This design was run with a modified .lib file in place of the original IHP SG13G2 PDK's. Gate delays, capacitances and power were changed (see the excerpt below), so these are not the results of the original IHP SG13G2. The PDK's .lef, .gds and wire RC files are unchanged.

**src/rtl/rgb_sequencer.sv**
```systemverilog
// Colour-sequence controller: walks a small table of RGB duty targets,
// slewing each channel toward its target on a slow fade tick, then holding.
module rgb_sequencer #(
  parameter int PWM_MAX   = 1200,
  parameter int TICK_DIV  = 5000,
  parameter int NUM_STEPS = 4,
  parameter int DUTY_W    = 11,
  parameter int CNT_W     = 10,
  parameter int AW        = $clog2(NUM_STEPS)
) (
  input  logic              clk,
  input  logic              rst_n,
  input  logic              cfg_we,
  input  logic [AW-1:0]     cfg_addr,
  input  logic [DUTY_W-1:0] cfg_r,
  input  logic [DUTY_W-1:0] cfg_g,
  input  logic [DUTY_W-1:0] cfg_b,
  input  logic [CNT_W-1:0]  cfg_rate,
  input  logic [CNT_W-1:0]  cfg_hold,
  input  logic              start,
  input  logic              stop,
  input  logic              loop_en,
  output logic [DUTY_W-1:0] duty_r,
  output logic [DUTY_W-1:0] duty_g,
  output logic [DUTY_W-1:0] duty_b,
  output logic              busy,
  output logic [AW-1:0]     step_idx,
  output logic              step_done
);

  localparam int DIV_W = (TICK_DIV > 1) ? $clog2(TICK_DIV) : 1;
  localparam int DW1   = DUTY_W + 1;
  localparam logic [AW-1:0] LAST_IDX = AW'(NUM_STEPS - 1);

  typedef enum logic [1:0] {S_IDLE, S_LOAD, S_RAMP, S_HOLD} state_t;

  state_t              state_q, state_d;
  logic [AW-1:0]       idx_q, idx_d;
  logic [DIV_W-1:0]    div_q, div_d;
  logic [DUTY_W-1:0]   duty_r_q, duty_r_d, duty_g_q, duty_g_d, duty_b_q, duty_b_d;
  logic [DUTY_W-1:0]   tgt_r_q, tgt_r_d, tgt_g_q, tgt_g_d, tgt_b_q, tgt_b_d;
  logic [CNT_W-1:0]    rate_q, rate_d, hold_q, hold_d, hold_cnt_q, hold_cnt_d;
  logic                done_q, done_d;
  logic                tick, all_met;

  logic [DUTY_W-1:0]   tbl_r_q [NUM_STEPS];
  logic [DUTY_W-1:0]   tbl_g_q [NUM_STEPS];
  logic [DUTY_W-1:0]   tbl_b_q [NUM_STEPS];
  logic [CNT_W-1:0]    tbl_rate_q [NUM_STEPS];
  logic [CNT_W-1:0]    tbl_hold_q [NUM_STEPS];
  logic [DUTY_W-1:0]   tbl_r_d [NUM_STEPS];
  logic [DUTY_W-1:0]   tbl_g_d [NUM_STEPS];
  logic [DUTY_W-1:0]   tbl_b_d [NUM_STEPS];
  logic [CNT_W-1:0]    tbl_rate_d [NUM_STEPS];
  logic [CNT_W-1:0]    tbl_hold_d [NUM_STEPS];

  function automatic logic [DUTY_W-1:0] clamp(input logic [DUTY_W-1:0] v);
    return (int'(v) > PWM_MAX) ? DUTY_W'(PWM_MAX) : v;
  endfunction

  // Move cur toward tgt by at most rate; snaps to tgt so it never overshoots.
  function automatic logic [DUTY_W-1:0] slew(input logic [DUTY_W-1:0] cur,
                                             input logic [DUTY_W-1:0] tgt,
                                             input logic [CNT_W-1:0]  rate);
    logic signed [DUTY_W:0] diff;
    logic [DUTY_W:0]        mag;
    diff = $signed({1'b0, tgt}) - $signed({1'b0, cur});
    mag  = diff[DUTY_W] ? $unsigned(-diff) : $unsigned(diff);
    if (rate == '0 || mag <= DW1'(rate)) return tgt;
    else if (diff[DUTY_W])                return cur - DUTY_W'(rate);
    else                                  return cur + DUTY_W'(rate);
  endfunction

  assign tick    = (div_q == DIV_W'(TICK_DIV - 1));
  assign all_met = (duty_r_q == tgt_r_q) && (duty_g_q == tgt_g_q) && (duty_b_q == tgt_b_q);

  always_comb begin
    tbl_r_d    = tbl_r_q;
    tbl_g_d    = tbl_g_q;
    tbl_b_d    = tbl_b_q;
    tbl_rate_d = tbl_rate_q;
    tbl_hold_d = tbl_hold_q;
    if (cfg_we && int'(cfg_addr) < NUM_STEPS) begin
      tbl_r_d[cfg_addr]    = clamp(cfg_r);
      tbl_g_d[cfg_addr]    = clamp(cfg_g);
      tbl_b_d[cfg_addr]    = clamp(cfg_b);
      tbl_rate_d[cfg_addr] = cfg_rate;
      tbl_hold_d[cfg_addr] = cfg_hold;
    end
  end

  always_comb begin
    // NOTE: every variable gets a default before the case so no path leaves it unassigned (no latch).
    state_d    = state_q;
    idx_d      = idx_q;
    div_d      = tick ? '0 : div_q + 1'b1;
    duty_r_d   = duty_r_q;
    duty_g_d   = duty_g_q;
    duty_b_d   = duty_b_q;
    tgt_r_d    = tgt_r_q;
    tgt_g_d    = tgt_g_q;
    tgt_b_d    = tgt_b_q;
    rate_d     = rate_q;
    hold_d     = hold_q;
    hold_cnt_d = hold_cnt_q;
    done_d     = 1'b0;
    if (stop) begin
      state_d = S_IDLE;
    end else begin
      unique case (state_q)
        S_IDLE: if (start) begin
          state_d = S_LOAD;
          idx_d   = '0;
          div_d   = '0;
        end
        S_LOAD: begin
          tgt_r_d    = tbl_r_q[idx_q];
          tgt_g_d    = tbl_g_q[idx_q];
          tgt_b_d    = tbl_b_q[idx_q];
          rate_d     = tbl_rate_q[idx_q];
          hold_d     = tbl_hold_q[idx_q];
          hold_cnt_d = '0;
          state_d    = S_RAMP;
        end
        S_RAMP: begin
          if (all_met) begin
            state_d = S_HOLD;
          end else if (tick) begin
            duty_r_d = slew(duty_r_q, tgt_r_q, rate_q);
            duty_g_d = slew(duty_g_q, tgt_g_q, rate_q);
            duty_b_d = slew(duty_b_q, tgt_b_q, rate_q);
          end
        end
        S_HOLD: begin
          if (hold_cnt_q == hold_q) begin
            done_d = 1'b1;
            if (idx_q == LAST_IDX && !loop_en) begin
              state_d = S_IDLE;
            end else begin
              idx_d   = (idx_q == LAST_IDX) ? '0 : idx_q + 1'b1;
              state_d = S_LOAD;
            end
          end else if (tick) begin
            hold_cnt_d = hold_cnt_q + 1'b1;
          end
        end
        default: state_d = S_IDLE;
      endcase
    end
  end

  // NOTE: the table is reset along with the control state so a reset always yields a known, all-zero pattern.
  always_ff @(posedge clk or negedge rst_n) begin
    if (!rst_n) begin
      state_q    <= S_IDLE;
      idx_q      <= '0;
      div_q      <= '0;
      duty_r_q   <= '0;
      duty_g_q   <= '0;
      duty_b_q   <= '0;
      tgt_r_q    <= '0;
      tgt_g_q    <= '0;
      tgt_b_q    <= '0;
      rate_q     <= '0;
      hold_q     <= '0;
      hold_cnt_q <= '0;
      done_q     <= 1'b0;
      tbl_r_q    <= '{default: '0};
      tbl_g_q    <= '{default: '0};
      tbl_b_q    <= '{default: '0};
      tbl_rate_q <= '{default: '0};
      tbl_hold_q <= '{default: '0};
    end else begin
      // NOTE: non-blocking so every flop samples pre-edge values regardless of statement order.
      state_q    <= state_d;
      idx_q      <= idx_d;
      div_q      <= div_d;
      duty_r_q   <= duty_r_d;
      duty_g_q   <= duty_g_d;
      duty_b_q   <= duty_b_d;
      tgt_r_q    <= tgt_r_d;
      tgt_g_q    <= tgt_g_d;
      tgt_b_q    <= tgt_b_d;
      rate_q     <= rate_d;
      hold_q     <= hold_d;
      hold_cnt_q <= hold_cnt_d;
      done_q     <= done_d;
      tbl_r_q    <= tbl_r_d;
      tbl_g_q    <= tbl_g_d;
      tbl_b_q    <= tbl_b_d;
      tbl_rate_q <= tbl_rate_d;
      tbl_hold_q <= tbl_hold_d;
    end
  end

  assign duty_r    = duty_r_q;
  assign duty_g    = duty_g_q;
  assign duty_b    = duty_b_q;
  assign busy      = (state_q != S_IDLE);
  assign step_idx  = idx_q;
  assign step_done = done_q;

endmodule

```
**config.mk**
```make
export PLATFORM = ihp-sg13g2
export DESIGN_NAME = rgb_sequencer
export DESIGN_NICKNAME = d
export VERILOG_FILES = /design/src/rtl/rgb_sequencer.sv
export SDC_FILE = /design/constraint.sdc
export NUM_CORES = 1
export LEC_CHECK = 0
export ABC_AREA = 1
export BUFFER_PORTS_ARGS = -buffer_cell sg13g2_buf_2
export CAP_MARGIN = 20
export CORE_UTILIZATION = 60
export CTS_BUF_LIST = sg13g2_buf_4 sg13g2_buf_8
export DETAILED_ROUTE_END_ITERATION = 6
export HOLD_SLACK_MARGIN = 0.03
export LIB_FILES = /design/modified/sg13g2_stdcell_typ_1p20V_25C.lib
export MAX_ROUTING_LAYER = Metal4
export PLACE_DENSITY = 0.81
export SETUP_SLACK_MARGIN = 0.1
export SLEW_MARGIN = 20
export SYNTH_ARGS = -nofsm -noshare
export SYNTH_HDL_FRONTEND = slang
export SYNTH_SLANG_ARGS = --single-unit
```
**constraint.sdc**
```tcl
create_clock -name clk -period 3.6 [get_ports clk]
set_input_delay 0.9 -clock clk [delete_from_list [all_inputs] [get_ports clk]]
set_output_delay 0.9 -clock clk [all_outputs]
set_load 0.1 [all_outputs]
```
**ihp-sg13g2_excerpts/config.mk**
```make
# From ihp-sg13g2/config.mk (excerpt)
# The design's config.mk overrides what is set with ?=.
export DONT_USE_CELLS += \
sg13g2_lgcp_1 \
sg13g2_sighold \
sg13g2_slgcp_1 \
sg13g2_dfrbp_2
export CORE_MARGIN ?= 17.5
export PLACE_DENSITY ?= 0.65
export MIN_ROUTING_LAYER    ?= Metal2
export MAX_ROUTING_LAYER    ?= Metal5
```
**ihp-sg13g2_excerpts/tech.lef**
```lef
# From ihp-sg13g2/lef/sg13g2_tech.lef (excerpt)
LAYER Metal2
  TYPE ROUTING ;
  DIRECTION VERTICAL ;
  PITCH 0.48 ;
  WIDTH 0.20 ;
END Metal2
LAYER Metal3
  TYPE ROUTING ;
  DIRECTION HORIZONTAL ;
  PITCH 0.42 ;
  WIDTH 0.20 ;
END Metal3
LAYER Metal4
  TYPE ROUTING ;
  DIRECTION VERTICAL ;
  PITCH 0.48 ;
  WIDTH 0.20 ;
END Metal4
LAYER Metal5
  TYPE ROUTING ;
  DIRECTION HORIZONTAL ;
  PITCH 0.42 ;
  WIDTH 0.20 ;
END Metal5
# From ihp-sg13g2/lef/sg13g2_stdcell.lef (excerpt)
SITE CoreSite
  CLASS CORE ;
  SIZE 0.48 BY 3.78 ;
END CoreSite
```
**ihp-sg13g2_excerpts/setRC.tcl**
```tcl
# From ihp-sg13g2/setRC.tcl (excerpt)
# Resistance in kohm and capacitance in pF, per um of wire. Final timing uses extracted values instead.
set_layer_rc -layer Metal2 -resistance 2.53519E-03 -capacitance 1.69121E-04
set_layer_rc -layer Metal3 -resistance 1.54329E-03 -capacitance 1.82832E-04
set_layer_rc -layer Metal4 -resistance 6.31424E-04 -capacitance 1.66454E-04
set_layer_rc -layer Metal5 -resistance 6.84051E-04 -capacitance 8.57431E-05
set_wire_rc -signal -resistance 2.07259E-03 -capacitance 1.73072E-04
set_wire_rc -clock -resistance 2.48603E-03 -capacitance 1.44812E-04
```
**ihp-sg13g2_excerpts/modified/cells.lib**
```liberty
/* modified .lib: these are not the original PDK's values */
/* An excerpt, not the whole library; the values are the modified ones that the flow read. It holds,
   for a selection of cell families, the type with the most total area after synthesis of the first
   run. It also covers part of the worst setup path after layout of the first run. Delay tables are
   given for some arcs of that path, cut to the rows and columns near its slews and loads. The other
   tables are samples, cut to their first index points. Other cells, attributes and tables are
   omitted. */
/* /design/modified/sg13g2_stdcell_typ_1p20V_25C.lib (modified) */
library (sg13g2_stdcell_typ_1p20V_25C) {
  delay_model : table_lookup;
  capacitive_load_unit (1,pf);
  leakage_power_unit : "1pW";
  time_unit : "1ns";
  voltage_unit : "1V";
  input_threshold_pct_fall : 50;
  input_threshold_pct_rise : 50;
  nom_voltage : 1.2;
  output_threshold_pct_fall : 50;
  output_threshold_pct_rise : 50;
  slew_lower_threshold_pct_fall : 20;
  slew_lower_threshold_pct_rise : 20;
  slew_upper_threshold_pct_fall : 80;
  slew_upper_threshold_pct_rise : 80;
  power_lut_template (POWER_7x7ds1) {
    variable_1 : input_transition_time;
    variable_2 : total_output_net_capacitance;
  }
  lu_table_template (TIMING_DELAY_7x7ds1) {
    variable_1 : input_net_transition;
    variable_2 : total_output_net_capacitance;
  }
  power_lut_template (passive_POWER_7x1ds1) {
    variable_1 : input_transition_time;
  }
  cell (sg13g2_a21oi_1) {
    area : 9.072;
    cell_leakage_power : 226.664;
    pin (Y) {
      direction : "output";
      function : "!((A1*A2)+B1)";
      max_capacitance : 0.3;
      timing () {
        related_pin : "A1";
        timing_sense : negative_unate;
        timing_type : combinational;
        cell_rise (TIMING_DELAY_7x7ds1) {
          index_1 ("0.0966, 0.174");
          index_2 ("0.001, 0.0234, 0.039");
          values ( \
            "0.0675625, 0.196381, 0.280506", \
            "0.080665, 0.22176, 0.306956" \
          );
        }
      }
      internal_power () {
        related_pin : "B1";
        rise_power (POWER_7x7ds1) {
          index_1 ("0.0186, 0.0966, 0.174");
          index_2 ("0.001, 0.0234");
          values ( \
            "0.00160949, 0.00193062", \
            "0.00156683, 0.00175201", \
            "0.00167735, 0.00169707" \
          );
        }
      }
    }
    pin (A1) {
      direction : "input";
      capacitance : 0.00217002;
      rise_capacitance : 0.00214986;
      fall_capacitance : 0.00219018;
    }
    pin (A2) {
      direction : "input";
      capacitance : 0.00219563;
      rise_capacitance : 0.00222899;
      fall_capacitance : 0.00216228;
    }
    pin (B1) {
      direction : "input";
      capacitance : 0.00207237;
      rise_capacitance : 0.00212314;
      fall_capacitance : 0.00202161;
    }
  }
  cell (sg13g2_and3_1) {
    area : 12.7008;
    cell_leakage_power : 281.591;
    pin (X) {
      direction : "output";
      function : "(A*B*C)";
      max_capacitance : 0.3;
      timing () {
        related_pin : "A";
        timing_sense : positive_unate;
        timing_type : combinational;
        cell_rise (TIMING_DELAY_7x7ds1) {
          index_1 ("0.0186, 0.0966");
          index_2 ("0.001, 0.0234, 0.039");
          values ( \
            "0.113275, 0.20854, 0.263933", \
            "0.153342, 0.249251, 0.305007" \
          );
        }
      }
    }
    pin (A) {
      direction : "input";
      capacitance : 0.00185108;
      rise_capacitance : 0.00184588;
      fall_capacitance : 0.00185627;
    }
    pin (B) {
      direction : "input";
      capacitance : 0.00183552;
      rise_capacitance : 0.00186627;
      fall_capacitance : 0.00180477;
    }
    pin (C) {
      direction : "input";
      capacitance : 0.00184141;
      rise_capacitance : 0.00188093;
      fall_capacitance : 0.0018019;
    }
  }
  cell (sg13g2_buf_1) {
    area : 7.2576;
    cell_leakage_power : 272.483;
    pin (X) {
      direction : "output";
      function : "A";
      max_capacitance : 0.3;
      timing () {
        related_pin : "A";
        timing_sense : positive_unate;
        timing_type : combinational;
        cell_rise (TIMING_DELAY_7x7ds1) {
          index_1 ("0.0966, 0.174");
          index_2 ("0.0234, 0.039, 0.0648");
          values ( \
            "0.213396, 0.275811, 0.378507", \
            "0.244214, 0.30651, 0.409379" \
          );
        }
      }
    }
    pin (A) {
      direction : "input";
      capacitance : 0.00156174;
      rise_capacitance : 0.00158198;
      fall_capacitance : 0.00154149;
    }
  }
  cell (sg13g2_dfrbpq_1) {
    area : 48.9888;
    cell_leakage_power : 888.298;
    pin (Q) {
      direction : "output";
      function : "IQ";
      max_capacitance : 0.3;
      timing () {
        related_pin : "CLK";
        timing_sense : non_unate;
        timing_type : rising_edge;
        cell_rise (TIMING_DELAY_7x7ds1) {
          index_1 ("0.0186, 0.0966");
          index_2 ("0.001, 0.0234, 0.039");
          values ( \
            "0.17038, 0.241496, 0.28871", \
            "0.211332, 0.283075, 0.330416" \
          );
        }
      }
    }
    pin (CLK) {
      direction : "input";
      capacitance : 0.0025758;
      rise_capacitance : 0.0027615;
      fall_capacitance : 0.00235916;
      internal_power () {
        rise_power (passive_POWER_7x1ds1) {
          index_1 ("0.0186, 0.0966, 0.174");
          values ( \
            "0.00850604, 0.00820859, 0.00822891" \
          );
        }
      }
    }
    pin (D) {
      direction : "input";
      capacitance : 0.00132025;
      rise_capacitance : 0.00131086;
      fall_capacitance : 0.00132964;
    }
    pin (RESET_B) {
      direction : "input";
      capacitance : 0.00473059;
      rise_capacitance : 0.00473983;
      fall_capacitance : 0.00472289;
    }
    ff (IQ,IQN) {
      clear : "RESET_B'";
      clocked_on : "CLK";
      next_state : "D";
    }
  }
  cell (sg13g2_inv_1) {
    area : 5.4432;
    cell_leakage_power : 104.585;
    pin (Y) {
      direction : "output";
      function : "!(A)";
      max_capacitance : 0.3;
    }
    pin (A) {
      direction : "input";
      capacitance : 0.0030395;
      rise_capacitance : 0.00309435;
      fall_capacitance : 0.00298465;
    }
  }
  cell (sg13g2_inv_4) {
    area : 10.8864;
    pin (Y) {
      direction : "output";
      function : "!(A)";
      max_capacitance : 1.2;
      timing () {
        related_pin : "A";
        timing_sense : negative_unate;
        timing_type : combinational;
        cell_fall (TIMING_DELAY_7x7ds1) {
          index_1 ("0.174, 0.3294");
          index_2 ("0.001, 0.0936");
          values ( \
            "0.067089, 0.254733", \
            "0.0837561, 0.340124" \
          );
        }
      }
    }
    pin (A) {
      direction : "input";
      capacitance : 0.0118944;
      rise_capacitance : 0.0121076;
      fall_capacitance : 0.011681;
    }
  }
  cell (sg13g2_mux2_1) {
    area : 18.144;
    cell_leakage_power : 500.068;
    pin (X) {
      direction : "output";
      function : "(!S*A0)+(S*A1)";
      max_capacitance : 0.3;
      timing () {
        related_pin : "A0";
        timing_sense : positive_unate;
        timing_type : combinational;
        cell_rise (TIMING_DELAY_7x7ds1) {
          index_1 ("0.0186, 0.0966");
          index_2 ("0.001, 0.0234, 0.039");
          values ( \
            "0.0793178, 0.150218, 0.194784", \
            "0.114972, 0.186207, 0.23087" \
          );
        }
      }
    }
    pin (A0) {
      direction : "input";
      capacitance : 0.00194638;
      rise_capacitance : 0.00197611;
      fall_capacitance : 0.00191666;
    }
    pin (A1) {
      direction : "input";
      capacitance : 0.00201923;
      rise_capacitance : 0.00204883;
      fall_capacitance : 0.00198962;
    }
    pin (S) {
      direction : "input";
      capacitance : 0.00353522;
      rise_capacitance : 0.00356761;
      fall_capacitance : 0.00350282;
    }
  }
  cell (sg13g2_nand2_1) {
    area : 7.2576;
    cell_leakage_power : 103.994;
    pin (Y) {
      direction : "output";
      function : "!(A*B)";
      max_capacitance : 0.3;
    }
    pin (A) {
      direction : "input";
      capacitance : 0.00204901;
      rise_capacitance : 0.00207862;
      fall_capacitance : 0.0020194;
    }
    pin (B) {
      direction : "input";
      capacitance : 0.00211447;
      rise_capacitance : 0.00219818;
      fall_capacitance : 0.00203074;
    }
  }
  cell (sg13g2_nand2_2) {
    area : 10.8864;
    pin (Y) {
      direction : "output";
      function : "!(A*B)";
      max_capacitance : 0.6;
      timing () {
        related_pin : "A";
        timing_sense : negative_unate;
        timing_type : combinational;
        cell_rise (TIMING_DELAY_7x7ds1) {
          index_1 ("0.0186, 0.0966, 0.174");
          index_2 ("0.001, 0.0468, 0.078");
          values ( \
            "0.0243293, 0.103165, 0.154779", \
            "0.0463766, 0.153929, 0.207334", \
            "0.0570293, 0.193926, 0.253652" \
          );
        }
      }
    }
    pin (A) {
      direction : "input";
      capacitance : 0.00397005;
      rise_capacitance : 0.0040358;
      fall_capacitance : 0.00390431;
    }
    pin (B) {
      direction : "input";
      capacitance : 0.00405632;
      rise_capacitance : 0.00422614;
      fall_capacitance : 0.0038865;
    }
  }
  cell (sg13g2_nor2_1) {
    area : 7.2576;
    cell_leakage_power : 131.019;
    pin (Y) {
      direction : "output";
      function : "!(A+B)";
      max_capacitance : 0.3;
      internal_power () {
        related_pin : "B";
        rise_power (POWER_7x7ds1) {
          index_1 ("0.0186, 0.0966, 0.174");
          index_2 ("0.001, 0.0234");
          values ( \
            "0.00206115, 0.00244667", \
            "0.00198418, 0.00221294", \
            "0.00212636, 0.00219253" \
          );
        }
      }
    }
    pin (A) {
      direction : "input";
      capacitance : 0.00261498;
      rise_capacitance : 0.00259047;
      fall_capacitance : 0.00263949;
    }
    pin (B) {
      direction : "input";
      capacitance : 0.00251039;
      rise_capacitance : 0.00257378;
      fall_capacitance : 0.00244699;
    }
  }
  cell (sg13g2_nor2_2) {
    area : 10.8864;
    pin (Y) {
      direction : "output";
      function : "!(A+B)";
      max_capacitance : 0.3;
      timing () {
        related_pin : "A";
        timing_sense : negative_unate;
        timing_type : combinational;
        cell_rise (TIMING_DELAY_7x7ds1) {
          index_1 ("0.0966, 0.174");
          index_2 ("0.001, 0.0234, 0.039");
          values ( \
            "0.0627281, 0.136898, 0.183051", \
            "0.0745904, 0.16073, 0.209575" \
          );
        }
      }
    }
    pin (A) {
      direction : "input";
      capacitance : 0.00499086;
      rise_capacitance : 0.00495154;
      fall_capacitance : 0.00503017;
    }
    pin (B) {
      direction : "input";
      capacitance : 0.00481972;
      rise_capacitance : 0.00494596;
      fall_capacitance : 0.00469346;
    }
  }
  cell (sg13g2_o21ai_1) {
    area : 9.072;
    cell_leakage_power : 263.411;
    pin (Y) {
      direction : "output";
      function : "!((A1+A2)*B1)";
      max_capacitance : 0.3;
      timing () {
        related_pin : "A1";
        timing_sense : negative_unate;
        timing_type : combinational;
        cell_rise (TIMING_DELAY_7x7ds1) {
          index_1 ("0.0186, 0.0966, 0.174");
          index_2 ("0.001, 0.0234");
          values ( \
            "0.0755309, 0.252699", \
            "0.107744, 0.289316", \
            "0.128689, 0.320654" \
          );
        }
      }
    }
    pin (A1) {
      direction : "input";
      capacitance : 0.00323669;
      rise_capacitance : 0.00332561;
      fall_capacitance : 0.00314776;
    }
    pin (A2) {
      direction : "input";
      capacitance : 0.00320698;
      rise_capacitance : 0.00338644;
      fall_capacitance : 0.00302751;
    }
    pin (B1) {
      direction : "input";
      capacitance : 0.00308124;
      rise_capacitance : 0.00316764;
      fall_capacitance : 0.00299485;
    }
  }
  cell (sg13g2_or4_1) {
    area : 14.5152;
    cell_leakage_power : 268.075;
    pin (X) {
      direction : "output";
      function : "(A+B+C+D)";
      max_capacitance : 0.3;
      timing () {
        related_pin : "A";
        timing_sense : positive_unate;
        timing_type : combinational;
        cell_rise (TIMING_DELAY_7x7ds1) {
          index_1 ("0.0186, 0.0966, 0.174");
          index_2 ("0.001, 0.0234");
          values ( \
            "0.109431, 0.222249", \
            "0.179221, 0.291791", \
            "0.227446, 0.342018" \
          );
        }
      }
    }
    pin (A) {
      direction : "input";
      capacitance : 0.00271724;
      rise_capacitance : 0.00273107;
      fall_capacitance : 0.00270341;
    }
    pin (B) {
      direction : "input";
      capacitance : 0.00262201;
      rise_capacitance : 0.00265886;
      fall_capacitance : 0.00258516;
    }
    pin (C) {
      direction : "input";
      capacitance : 0.00258761;
      rise_capacitance : 0.00264114;
      fall_capacitance : 0.00253409;
    }
    pin (D) {
      direction : "input";
      capacitance : 0.0025014;
      rise_capacitance : 0.0026109;
      fall_capacitance : 0.00239191;
    }
  }
  cell (sg13g2_xnor2_1) {
    area : 14.5152;
    cell_leakage_power : 260.988;
    pin (Y) {
      direction : "output";
      function : "!(A^B)";
      max_capacitance : 0.3;
    }
    pin (A) {
      direction : "input";
      capacitance : 0.00562179;
      rise_capacitance : 0.00565498;
      fall_capacitance : 0.0055886;
    }
    pin (B) {
      direction : "input";
      capacitance : 0.00508831;
      rise_capacitance : 0.00510961;
      fall_capacitance : 0.00506701;
    }
  }
  cell (sg13g2_xor2_1) {
    area : 14.5152;
    pin (X) {
      direction : "output";
      function : "(A^B)";
      max_capacitance : 0.3;
      timing () {
        related_pin : "B";
        timing_sense : non_unate;
        timing_type : combinational;
        cell_fall (TIMING_DELAY_7x7ds1) {
          index_1 ("0.0186, 0.0966, 0.174");
          index_2 ("0.001, 0.0234, 0.039");
          values ( \
            "0.0402152, 0.138176, 0.204151", \
            "0.070465, 0.181414, 0.248027", \
            "0.0893454, 0.21961, 0.28989" \
          );
        }
      }
    }
    pin (A) {
      direction : "input";
      capacitance : 0.00574527;
      rise_capacitance : 0.00581365;
      fall_capacitance : 0.00567688;
    }
    pin (B) {
      direction : "input";
      capacitance : 0.00513561;
      rise_capacitance : 0.00521677;
      fall_capacitance : 0.00505445;
    }
  }
}
```
(results with the modified .lib)
* Use of the excerpt's cells after synthesis of the first run
Instances and area:
- dfrbpq_1 | number 326, area of all instances 15970.3 µm²
- nor2_1 | number 390, area of all instances 2830.5 µm²
- a21oi_1 | number 304, area of all instances 2757.9 µm²
- nand2_1 | number 187, area of all instances 1357.2 µm²
- inv_1 | number 222, area of all instances 1208.4 µm²
- mux2_1 | number 62, area of all instances 1124.9 µm²
- xnor2_1 | number 71, area of all instances 1030.6 µm²
- buf_1 | number 126, area of all instances 914.5 µm²
- o21ai_1 | number 98, area of all instances 889.1 µm²
- xor2_1 | number 41, area of all instances 595.1 µm²
- nand2_2 | number 31, area of all instances 337.5 µm²
- nor2_2 | number 29, area of all instances 315.7 µm²
- inv_4 | number 4, area of all instances 43.5 µm²
- and3_1 | number 3, area of all instances 38.1 µm²
- or4_1 | number 1, area of all instances 14.5 µm²
- types not in the excerpt (21) | number 399, area of all instances 5117.4 µm²
- all cells | number 2294, area of all instances 34545.1 µm²

* Slew, load and delay along the final worst setup path of the first run
With extracted wires. A load is pins plus wire; the timer also models wire resistance, so a delay can differ from the table's value at that load.
Launch: path type flip-flop to flip-flop, launch clock arrival 0.4336 ns
Arc by arc:
- dfrbpq_1 | timing arc CLK->Q, edges rise->rise, input wire delay 0.0000 ns, slew at the input 0.0518 ns, load 0.0291 pF, arc delay 0.2761 ns
- xor2_1 | timing arc B->X, edges rise->fall, input wire delay 0.0005 ns, slew at the input 0.1346 ns, load 0.0132 pF, arc delay 0.1450 ns
- nor2_2 | timing arc A->Y, edges fall->rise, input wire delay 0.0001 ns, slew at the input 0.1115 ns, load 0.0085 pF, arc delay 0.0905 ns
- nor2b_2 | timing arc A->Y, edges rise->fall, input wire delay 0.0001 ns, slew at the input 0.0593 ns, load 0.0130 pF, arc delay 0.0484 ns
- nor2b_2 | timing arc A->Y, edges fall->rise, input wire delay 0.0001 ns, slew at the input 0.0374 ns, load 0.0074 pF, arc delay 0.0551 ns
- nor2b_2 | timing arc A->Y, edges rise->fall, input wire delay 0.0001 ns, slew at the input 0.0498 ns, load 0.0112 pF, arc delay 0.0426 ns
- a21oi_2 | timing arc A1->Y, edges fall->rise, input wire delay 0.0001 ns, slew at the input 0.0346 ns, load 0.0169 pF, arc delay 0.0888 ns
- a21oi_2 | timing arc A1->Y, edges rise->fall, input wire delay 0.0001 ns, slew at the input 0.0885 ns, load 0.0060 pF, arc delay 0.0678 ns
- nor2b_2 | timing arc A->Y, edges fall->rise, input wire delay 0.0000 ns, slew at the input 0.0457 ns, load 0.0163 pF, arc delay 0.0849 ns
- a21oi_2 | timing arc A1->Y, edges rise->fall, input wire delay 0.0001 ns, slew at the input 0.0851 ns, load 0.0061 pF, arc delay 0.0669 ns
- nor2b_2 | timing arc A->Y, edges fall->rise, input wire delay 0.0001 ns, slew at the input 0.0452 ns, load 0.0132 pF, arc delay 0.0752 ns
- a21oi_2 | timing arc A1->Y, edges rise->fall, input wire delay 0.0002 ns, slew at the input 0.0730 ns, load 0.0093 pF, arc delay 0.0696 ns
- [7 not listed]
- nor2_1 | timing arc A->Y, edges fall->rise, input wire delay 0.0000 ns, slew at the input 0.0781 ns, load 0.0048 pF, arc delay 0.0833 ns
- nor2_1 | timing arc B->Y, edges rise->fall, input wire delay 0.0001 ns, slew at the input 0.0617 ns, load 0.0057 pF, arc delay 0.0474 ns
- nor2_2 | timing arc B->Y, edges fall->rise, input wire delay 0.0000 ns, slew at the input 0.0392 ns, load 0.0048 pF, arc delay 0.0488 ns
- nor2b_1 | timing arc A->Y, edges rise->fall, input wire delay 0.0000 ns, slew at the input 0.0423 ns, load 0.0034 pF, arc delay 0.0346 ns
- nor2b_1 | timing arc A->Y, edges fall->rise, input wire delay 0.0000 ns, slew at the input 0.0256 ns, load 0.0056 pF, arc delay 0.0647 ns
- nor2b_2 | timing arc A->Y, edges rise->fall, input wire delay 0.0000 ns, slew at the input 0.0633 ns, load 0.0057 pF, arc delay 0.0383 ns
- nor2_2 | timing arc B->Y, edges fall->rise, input wire delay 0.0000 ns, slew at the input 0.0282 ns, load 0.0201 pF, arc delay 0.0929 ns
- buf_1 | timing arc A->X, edges rise->rise, input wire delay 0.0002 ns, slew at the input 0.1214 ns, load 0.0361 pF, arc delay 0.2738 ns
- inv_4 | timing arc A->Y, edges rise->fall, input wire delay 0.0004 ns, slew at the input 0.2183 ns, load 0.0316 pF, arc delay 0.1401 ns
- a21oi_1 | timing arc A1->Y, edges fall->rise, input wire delay 0.0006 ns, slew at the input 0.1032 ns, load 0.0028 pF, arc delay 0.0792 ns
- nand2_1 | timing arc B->Y, edges rise->fall, input wire delay 0.0000 ns, slew at the input 0.0630 ns, load 0.0047 pF, arc delay 0.0779 ns
- nand2_2 | timing arc A->Y, edges fall->rise, input wire delay 0.0000 ns, slew at the input 0.0496 ns, load 0.0046 pF, arc delay 0.0402 ns
At the end point: arrival 3.4740 ns, data required time 3.8874 ns, slack 0.4134 ns

(results with the modified .lib)
==> impl_metrics.toml, run 1 <==
[cts]
cts_resized = 0
htreeDepth = 3
clk_pin_slew_ps = 50
clock_path_buffers = 3
cts_hold_buf = 0
numCtsBuffers = 51
postCtsSetupRepairBufs = 0
cts_tree = "done"
clkLatencyLatePin_ps = 430
root_buffer = "buf_8"
cts.sinks = 326

[yosys]
synth_top_area_frac = 0.462
ys_ff_latch = 326
synth_area_leaders = "dfrbpq_1, nor2_1, a21oi_1, nand2_1, inv_1"
yosys.area.top_type = "dfrbpq_1"
ys_seq_area_frac = 0.462
ys_warn_count = 1
synthCells = 2294
avgSynthCellArea_sq_um = 15.1
synthesis.nets = 2355
netlist_area_sq_um = 34500
ys_types = 36

[sta]
fin_setup_tns_ps = 0
slew_headroom = 0.790
period_share = 0.885
drv_fanout = 0
worst_pin_slew_ps = 527
max_freq_ghz = 0.314
clock_skew_ps = 23.2
hold_slack_ps = 290
setup_viol = 0
finalCriticalPeriod_ps = 3190
drv_slew = 0
rsz0062_at_grt = "false"
hold_violations = 0

[placement]
port_buffers = 97
dp.cells = 2419
dpl.hpwl_um = 55000
gp_congestion = 0.669

[layout]
num-fill-cells = 2913
final-instance-count-excl-fill = 2482
drive_above_1_share = 0.135
final_nets = 2533
n_antenna_cell = 0
syn2layout_area_growth_pct = 5.06

[global_route]
grt_max_degree = 9
antenna_found_initial = 0
grt_pass1_wl_um = 108000
overflow = 0
grt_usage = 0.162
grt_pass1_vias = 16100

[route]
vias_per_cell = 6.48
drt_wl_total_um = 68500
route.vias.total = 16100
drc = 0
post_drt_wl_per_cell_um = 27.6
drt-initial-drc-count = 1125
dr.pass1.iters = 5
ant_nets = 0

[outcome]
status = "finished, final reports clean"

[floorplanning]
die_y_um = 275
fp.dieArea_sq_um = 75600
tap_cells = 0
io_pins = 98
core-area_sq_um = 57000
die_w_um = 275
start_util = 0.606
row_count = 63

[worst_setup_path]
critPathMostFrequentCell = "nor2b_2"
cpPeakStageDelay_ps = 280
cp.required_ps = 3890
end_kind = "flip-flop"
crit_arrival_ps = 3470
crit_fanout = 7
crit_buf_inv = 4
critPathSlowestCell = "dfrbpq_1"
crit_type = "reg -> reg"
cp_top_family = "simple AND/OR/NAND/NOR gates"
cp-start-kind = "flip-flop"

[power_and_ir_drop]
peakVddDrop_uv = 16100
p_leak_nw = 2420
power_mw = 10.2
power.density_nw_per_um2 = 281

[run]
drv_cap = 0

[worst_hold_path]
hold_class = "reg -> reg"
==> metal layers <==
metal / routed length (um) / GRT usage / vias up
Metal2: 34300 / 0.286 / 7484
Metal4: 3390 / 0.00499 / 0
Metal3: 30800 / 0.188 / 519
Metal5: 0 / - / -
Metal1: - / - / 8074
==> kinds of logic after synthesis <==
logic type	after synthesis	share of synthesized area
AOI/OAI and AO/OA	569	0.167
buffers and inverters	425	0.102
muxes	62	0.0326
DFF	326	0.462
xor gates and xnor gates	112	0.0471
and+or+nand+nor	800	0.189
==> state kept, by name, indices dropped and copies added, names as in the netlist, 11 cells and up <==
name	cells
tbl_hold_q	40
tgt_b_q	11
tgt_g_q	11
tgt_r_q	11
tbl_g_q	44
duty_b	11
duty_g	11
tbl_b_q	44
div_q	13
tbl_rate_q	40
duty_r	11
tbl_r_q	44
==> cells in the mapped netlist <==
master    number
nor2_1       390
dfrbpq_1     326
a21oi_1      304
inv_1        222
nand2_1      187
buf_1        126
o21ai_1       98
a22oi_1       76
xnor2_1       71
mux2_1        62
nor2b_2       42
nor2b_1       41
xor2_1        41
a21oi_2       37
a221oi_1      34
nand2_2       31
nor2_2        29
nand2b_1      25
buf_8         23
nor3_1        21
a21o_1        20
inv_2         17
buf_2         14
nand3_1       14
buf_16         9
nand4_1        7
buf_4          6
inv_4          4
inv_8          4
and3_1         3
nand2b_2       3
nand3b_1       2
nor3_2         2
nor4_1         1
or2_1          1
or4_1          1
==> per-stage QoR <==
step | util | setup slack, ps | area (sq um)
4_1_cts | 0.636 | 401 | 36300
3_3_place_gp | 0.611 | 503 | 34900
3_5_place_dp | 0.611 | 402 | 34900
2_1_floorplan | - | 602 | 34500
5_1_grt | 0.636 | 131 | 36300
6_report | 0.636 | 413 | 36300
==> cells in the final DEF (no fill, tap or decap), types with 4 or more instances in the layout <==
master	count
a21o_1	20
o21ai_1	98
dfrbpq_1	326
nand3_1	14
buf_8	59
xnor2_1	71
a221oi_1	34
inv_4	4
buf_1	200
nor2b_2	42
nand2_1	187
nor3_1	21
a21oi_2	37
inv_8	4
inv_2	18
nand4_1	7
a22oi_1	76
mux2_1	62
xor2_1	41
nor2b_1	41
inv_1	222
nand2b_1	25
nand2_2	31
nor2_1	390
a21oi_1	304
nor2_2	29
buf_2	103
==> worst reg2reg max path: cells and delay by family, from the launching register on <==
family,cells,stage delay [ps]
xor+xnor,2,260
simple gates,18,1240
buf+inv,4,830
flops,1,280
compound gates,6,440
==> power by group <==
part / total (mW) / internal, mW / switching, mW
Combinational: 3.47 / 1.34 / 2.14
Clock: 2.01 / 1.17 / 0.836
Sequential: 4.72 / 4.40 / 0.325
==> worst paths after layout <==
path / startpoint / end / slack, ps / cells after the start
worst max-delay path: tgt_g_q[2] / duty_g[10] / 410 / 30
worst min-delay path: div_q[0] / div_q[0] / 290 / 1
worst max register to register: tgt_g_q[2] / duty_g[10] / 410 / 30
worst min register to register: div_q[0] / div_q[0] / 290 / 1
max in group asynchronous: rst_n / tbl_rate_q[6] / 1580 / 5
min in group asynchronous: rst_n / tbl_g_q[27] / 1060 / 2
==> cell type report <==
| cell class | count | area (sq um) | share of cell area |
|---|---|---|---|
| Timing Repair Buffer | 303 | 2390 | 0.0657 |
| Sequential cell | 326 | 16000 | 0.440 |
| Multi-Input combinational cell | 1543 | 15100 | 0.415 |
| Inverter | 247 | 1450 | 0.0399 |
| Clock inverter | 1 | 7.26 | 0.000200 |
| Clock buffer | 62 | 1440 | 0.0395 |
Note: power is estimated with default switching activity, not from simulation.
==> inputs of run 2 (changes only) <==
Settings changed: CORE_UTILIZATION 60 to 50, PLACE_DENSITY 0.81 to 0.69.
(results with the modified .lib)
==> run 2 against run 1 <==
Via count decreased by 1.1%. Power increased by 1.2%. Maximum frequency increased by 2.5%. Die area increased by 17%. Sequential cell count unchanged. Critical path type unchanged. Critical endpoint is now duty_b[10]. Highest routed layer unchanged.
==> impl_metrics.toml, run 2 (same netlist as run 1, synthesis figures left out) <==
[layout]
syn2layout_area_growth_pct = 5.54
n_antenna_cell = 0
final_nets = 2537
layout_common_cells = "nor2_1, dfrbpq_1, a21oi_1"
reg.largest.list = "tbl_b_q (44), tbl_g_q (44), tbl_r_q (44)"
num-fill-cells = 3940
drive_above_1_share = 0.140
layout_commonest_cell = "nor2_1"

[sta]
period_share = 0.863
setup_viol = 0
rsz0062_at_grt = "false"
finalCriticalPeriod_ps = 3110
hold_violations = 0
fin_setup_tns_ps = 0
drv_slew = 0
max_freq_ghz = 0.322
clock_skew_ps = 18.3
slew_headroom = 0.743
drv_fanout = 0
worst_pin_slew_ps = 644

[cts]
cts_resized = 0
clock_path_buffers = 3
clk_pin_slew_ps = 50
postCtsSetupRepairBufs = 0
cts_hold_buf = 0
cts_tree = "done"
htreeDepth = 3
cts.sinks = 326
numCtsBuffers = 53
root_buffer = "buf_8"
clkLatencyLatePin_ps = 430

[route]
drt_wl_total_um = 69700
metal4WireLength_um = 3010
dr.pass1.iters = 5
ant_nets = 0
drc = 0
wl_metal2_um = 34200
wl_metal3_um = 32500
post_drt_wl_per_cell_um = 28.0
vias_per_cell = 6.38
drt-initial-drc-count = 873
route.vias.total = 15900

[global_route]
overflow = 0
antenna_found_initial = 0
grt_pass1_wl_um = 108000
grt_max_degree = 9
grt_pass1_vias = 16100
grt_usage = 0.140

[worst_setup_path]
cpPeakStageDelay_ps = 320
crit_arrival_ps = 3410
crit_fanout = 8
end_kind = "flip-flop"
cp.required_ps = 3900
critPathSlowestCell = "buf_1"
cp-start-kind = "flip-flop"
critPathMostFrequentCell = "nor2b_2"
crit_type = "reg -> reg"

[outcome]
status = "finished, final reports clean"

[power_and_ir_drop]
power_mw = 10.3
clkPwrFrac = 0.207
p_comb_frac = 0.336
p_seq_frac = 0.457
p_int_mw = 7.00
peakVddDrop_uv = 5590
power.density_nw_per_um2 = 283
p_leak_nw = 3450
swShare = 0.322
switching_power_mw = 3.33

[worst_hold_path]
hold_class = "reg -> reg"

[floorplanning]
tap_cells = 0
die_w_um = 298
die_y_um = 298
start_util = 0.504
row_count = 69
fp.dieArea_sq_um = 88700
io_pins = 98
core-area_sq_um = 68500

[placement]
port_buffers = 97
dpl.hpwl_um = 55700
gp_congestion = 0.620

[run]
drv_cap = 0
[run 2: changes by cell type in the layout (fill, tap and decap cells not counted), sizes merged]
cell	before	now
buf	365	374
inv	248	250
[run 2: path summary, 6_finish.rpt]
check	slack, ps	start	cells past startpoint	to
max	490	tgt_b_q[1]	31	duty_b[10]
min	290	div_q[0]	1	div_q[0]
max reg2reg	490	tgt_b_q[1]	31	duty_b[10]
min reg2reg	290	div_q[0]	1	div_q[0]
max in group asynchronous	1650	rst_n	5	tbl_hold_q[33]
min in group asynchronous	1070	rst_n	2	tbl_g_q[41]
[run 2: cell type report]
cell class	instances	area, sq um	share of cell area
multi-input combinational	1543	15100	0.413
sequential	326	16000	0.438
clock buffer	69	1560	0.0429
inverter	247	1450	0.0397
timing repair buffer	305	2410	0.0660
clock inverter	3	21.8	0.000597
[run 2: routing by layer]
metal | global-route usage | vias to the layer above | share of wire
Metal2 | 0.238 | 7440 | 0.49
Metal4 | 0.00668 | 0 | 0.043
Metal3 | 0.169 | 374 | 0.47
Metal5 | - | - | 0
Metal1 | - | 8091 | -
[run 2: power by group through the flow]
stage,sequential [mW],clock [mW],combinational (mW)
2_1_floorplan,4.57,0,3.02
3_3_place_gp,4.75,0,3.32
3_5_place_dp,4.76,0,3.40
4_1_cts,4.72,2.15,3.42
5_1_grt,4.77,2.29,3.87
6_report,4.72,2.14,3.48
[run 2: critical path: cells and delay by family, from the launching register on]
| kind | cells | cell delay [ps] |
|---|---|---|
| flip-flops | 1 | 220 |
| buffers and inverters | 3 | 630 |
| AO/OA/AOI/OAI | 9 | 820 |
| AND/OR/NAND/NOR | 19 | 1310 |
[run 2: per-stage QoR]
stage	setup WS (ps)	cell area (sq um)	hold slack [ps]	utilization	instances
after global routing	197	36500	316	0.532	2493
after CTS	480	36500	290	0.532	2493
after floorplan	602	34500	258	-	2294
final	492	36500	288	0.532	2493
after global placement	605	34900	269	0.509	2421
after detailed placement	495	34900	275	0.509	2421
==> inputs of run 3 (changes only) <==
Settings changed: REMOVE_ABC_BUFFERS from default to 1.
(results with the modified .lib)
==> run 3 against run 2 <==
Sequential share of layout area up 0.083 points. Largest cell class unchanged. Largest power group unchanged. Maximum frequency decreased by 2.8%. Via count decreased by 1.5%.
==> impl_metrics.toml, run 3 (same netlist as run 1, synthesis figures left out) <==
[outcome]
status = "finished, final reports clean"

[placement]
gp_congestion = 0.595
port_buffers = 97
dpl.hpwl_um = 54300

[route]
route.vias.total = 15700
wl_metal3_um = 31700
metal4WireLength_um = 1700
dr.pass1.iters = 4
vias_per_cell = 6.29
drt_wl_total_um = 68500
post_drt_wl_per_cell_um = 27.5
drt-initial-drc-count = 849
drc = 0
wl_metal2_um = 35100
ant_nets = 0

[floorplanning]
io_pins = 98
fp.dieArea_sq_um = 88700
row_count = 69
core-area_sq_um = 68500
die_w_um = 298
die_y_um = 298
start_util = 0.504
tap_cells = 0

[worst_setup_path]
crit_arrival_ps = 3510
worst_r2r_path_depth = 29
crit_buf_inv = 2
cp.required_ps = 3910
cpPeakStageDelay_ps = 270
cp-start-kind = "flip-flop"
end_kind = "flip-flop"
critPathSlowestCell = "buf_1"
crit_fanout = 8
crit_type = "reg -> reg"
critPathMostFrequentCell = "nor2b_2"
cp.depth = 29
cp_top_family = "simple AND/OR/NAND/NOR gates"

[global_route]
grt_max_degree = 9
antenna_found_initial = 0
grt_usage = 0.138
grt_pass1_vias = 16200
grt_pass1_wl_um = 107000
overflow = 0

[cts]
cts_hold_buf = 0
cts_resized = 0
root_buffer = "buf_8"
htreeDepth = 3
clk_pin_slew_ps = 50
cts_tree = "done"
clock_path_buffers = 3
postCtsSetupRepairBufs = 0
clkLatencyLatePin_ps = 440
cts.sinks = 326
numCtsBuffers = 51

[power_and_ir_drop]
peakVddDrop_uv = 17200
power.density_nw_per_um2 = 279
p_leak_nw = 3480
clkPwrFrac = 0.201
p_seq_frac = 0.463
power_mw = 10.2
p_int_mw = 6.93
switching_power_mw = 3.23
p_comb_frac = 0.336
swShare = 0.318

[sta]
max_freq_ghz = 0.313
drv_slew = 0
worst_pin_slew_ps = 696
slew_headroom = 0.722
rsz0062_at_grt = "false"
hold_violations = 0
setup_viol = 0
finalCriticalPeriod_ps = 3200
clock_skew_ps = 27.9
hold_slack_ps = 284
drv_fanout = 0
period_share = 0.889

[layout]
num-fill-cells = 3888
layout_common_cells = "nor2_1, dfrbpq_1, a21oi_1"
drive_above_1_share = 0.137
multi_input_area_sq_um = 15100
syn2layout_area_growth_pct = 5.34
regArea_sq_um = 16000
reg.largest.list = "tbl_b_q (44), tbl_g_q (44), tbl_r_q (44)"
n_antenna_cell = 0
final_nets = 2539
layout_commonest_cell = "nor2_1"

[worst_hold_path]
hold_path_depth = 1
hold_class = "reg -> reg"

[run]
drv_cap = 0
-- run 3: cell types whose count changed in the layout (fill, tap and decap cells not counted) --
cell     before  now
buf_1       198  202
buf_4         7    4
inv_2        20   17
buf_8        62   60
nand2_1     187  186
nand2_2      31   32
nor4_1        1    0
nor4_2        0    1
-- run 3: power groups by stage --
stage | logic (mW) | clock network, mW | registers (mW)
6_report | 3.42 | 2.04 | 4.70
5_1_grt | 3.80 | 2.19 | 4.76
2_1_floorplan | 2.47 | 0 | 4.63
3_3_place_gp | 3.25 | 0 | 4.73
4_1_cts | 3.36 | 2.05 | 4.70
3_5_place_dp | 3.34 | 0 | 4.75
-- run 3: path summary, 6_finish.rpt --
| check | startpoint | to | slack (ps) |
|---|---|---|---|
| hold reg to reg | div_q[0] | div_q[0] | 280 |
| setup / recovery | duty_r[2] | duty_r[10] | 400 |
| setup reg to reg | duty_r[2] | duty_r[10] | 400 |
| min in group asynchronous | rst_n | tbl_r_q[3] | 1190 |
| hold / removal | div_q[0] | div_q[0] | 280 |
| max in group asynchronous | rst_n | tbl_b_q[43] | 1570 |
-- run 3: metrics by stage --
| step | instance area, sq um | utilization | std cells | TNS, ps | worst slack (ps) |
|---|---|---|---|---|---|
| 2_1_floorplan | 32500 | - | 2116 | -11350 | -460 |
| 3_3_place_gp | 34900 | 0.510 | 2425 | 0 | 246 |
| 3_5_place_dp | 34900 | 0.510 | 2425 | 0 | 194 |
| 4_1_cts | 36400 | 0.531 | 2489 | 0 | 172 |
| 5_1_grt | 36400 | 0.531 | 2489 | 0 | 167 |
| 6_report | 36400 | 0.531 | 2489 | 0 | 401 |
-- run 3: cell type report --
type / count / share of cell area
Sequential cell: 326 / 0.439
Timing Repair Buffer: 309 / 0.0670
Clock buffer: 64 / 0.0405
Inverter: 247 / 0.0398
Multi-Input combinational cell: 1543 / 0.414
-- run 3: per-layer routing --
layer,up-vias,share of wire,global-route usage
Metal5,-,0,-
Metal1,8086,-,-
Metal4,0,0.025,0.00211
Metal3,279,0.46,0.168
Metal2,7299,0.51,0.236
-- run 3: worst reg2reg max path: cells and delay by family (launching register included) --
family | cells | stage delay, ps
AO/OA/AOI/OAI | 8 | 580
AND/OR/NAND/NOR | 17 | 1460
flip-flops | 1 | 250
XOR/XNOR | 2 | 260
buffers and inverters | 2 | 550
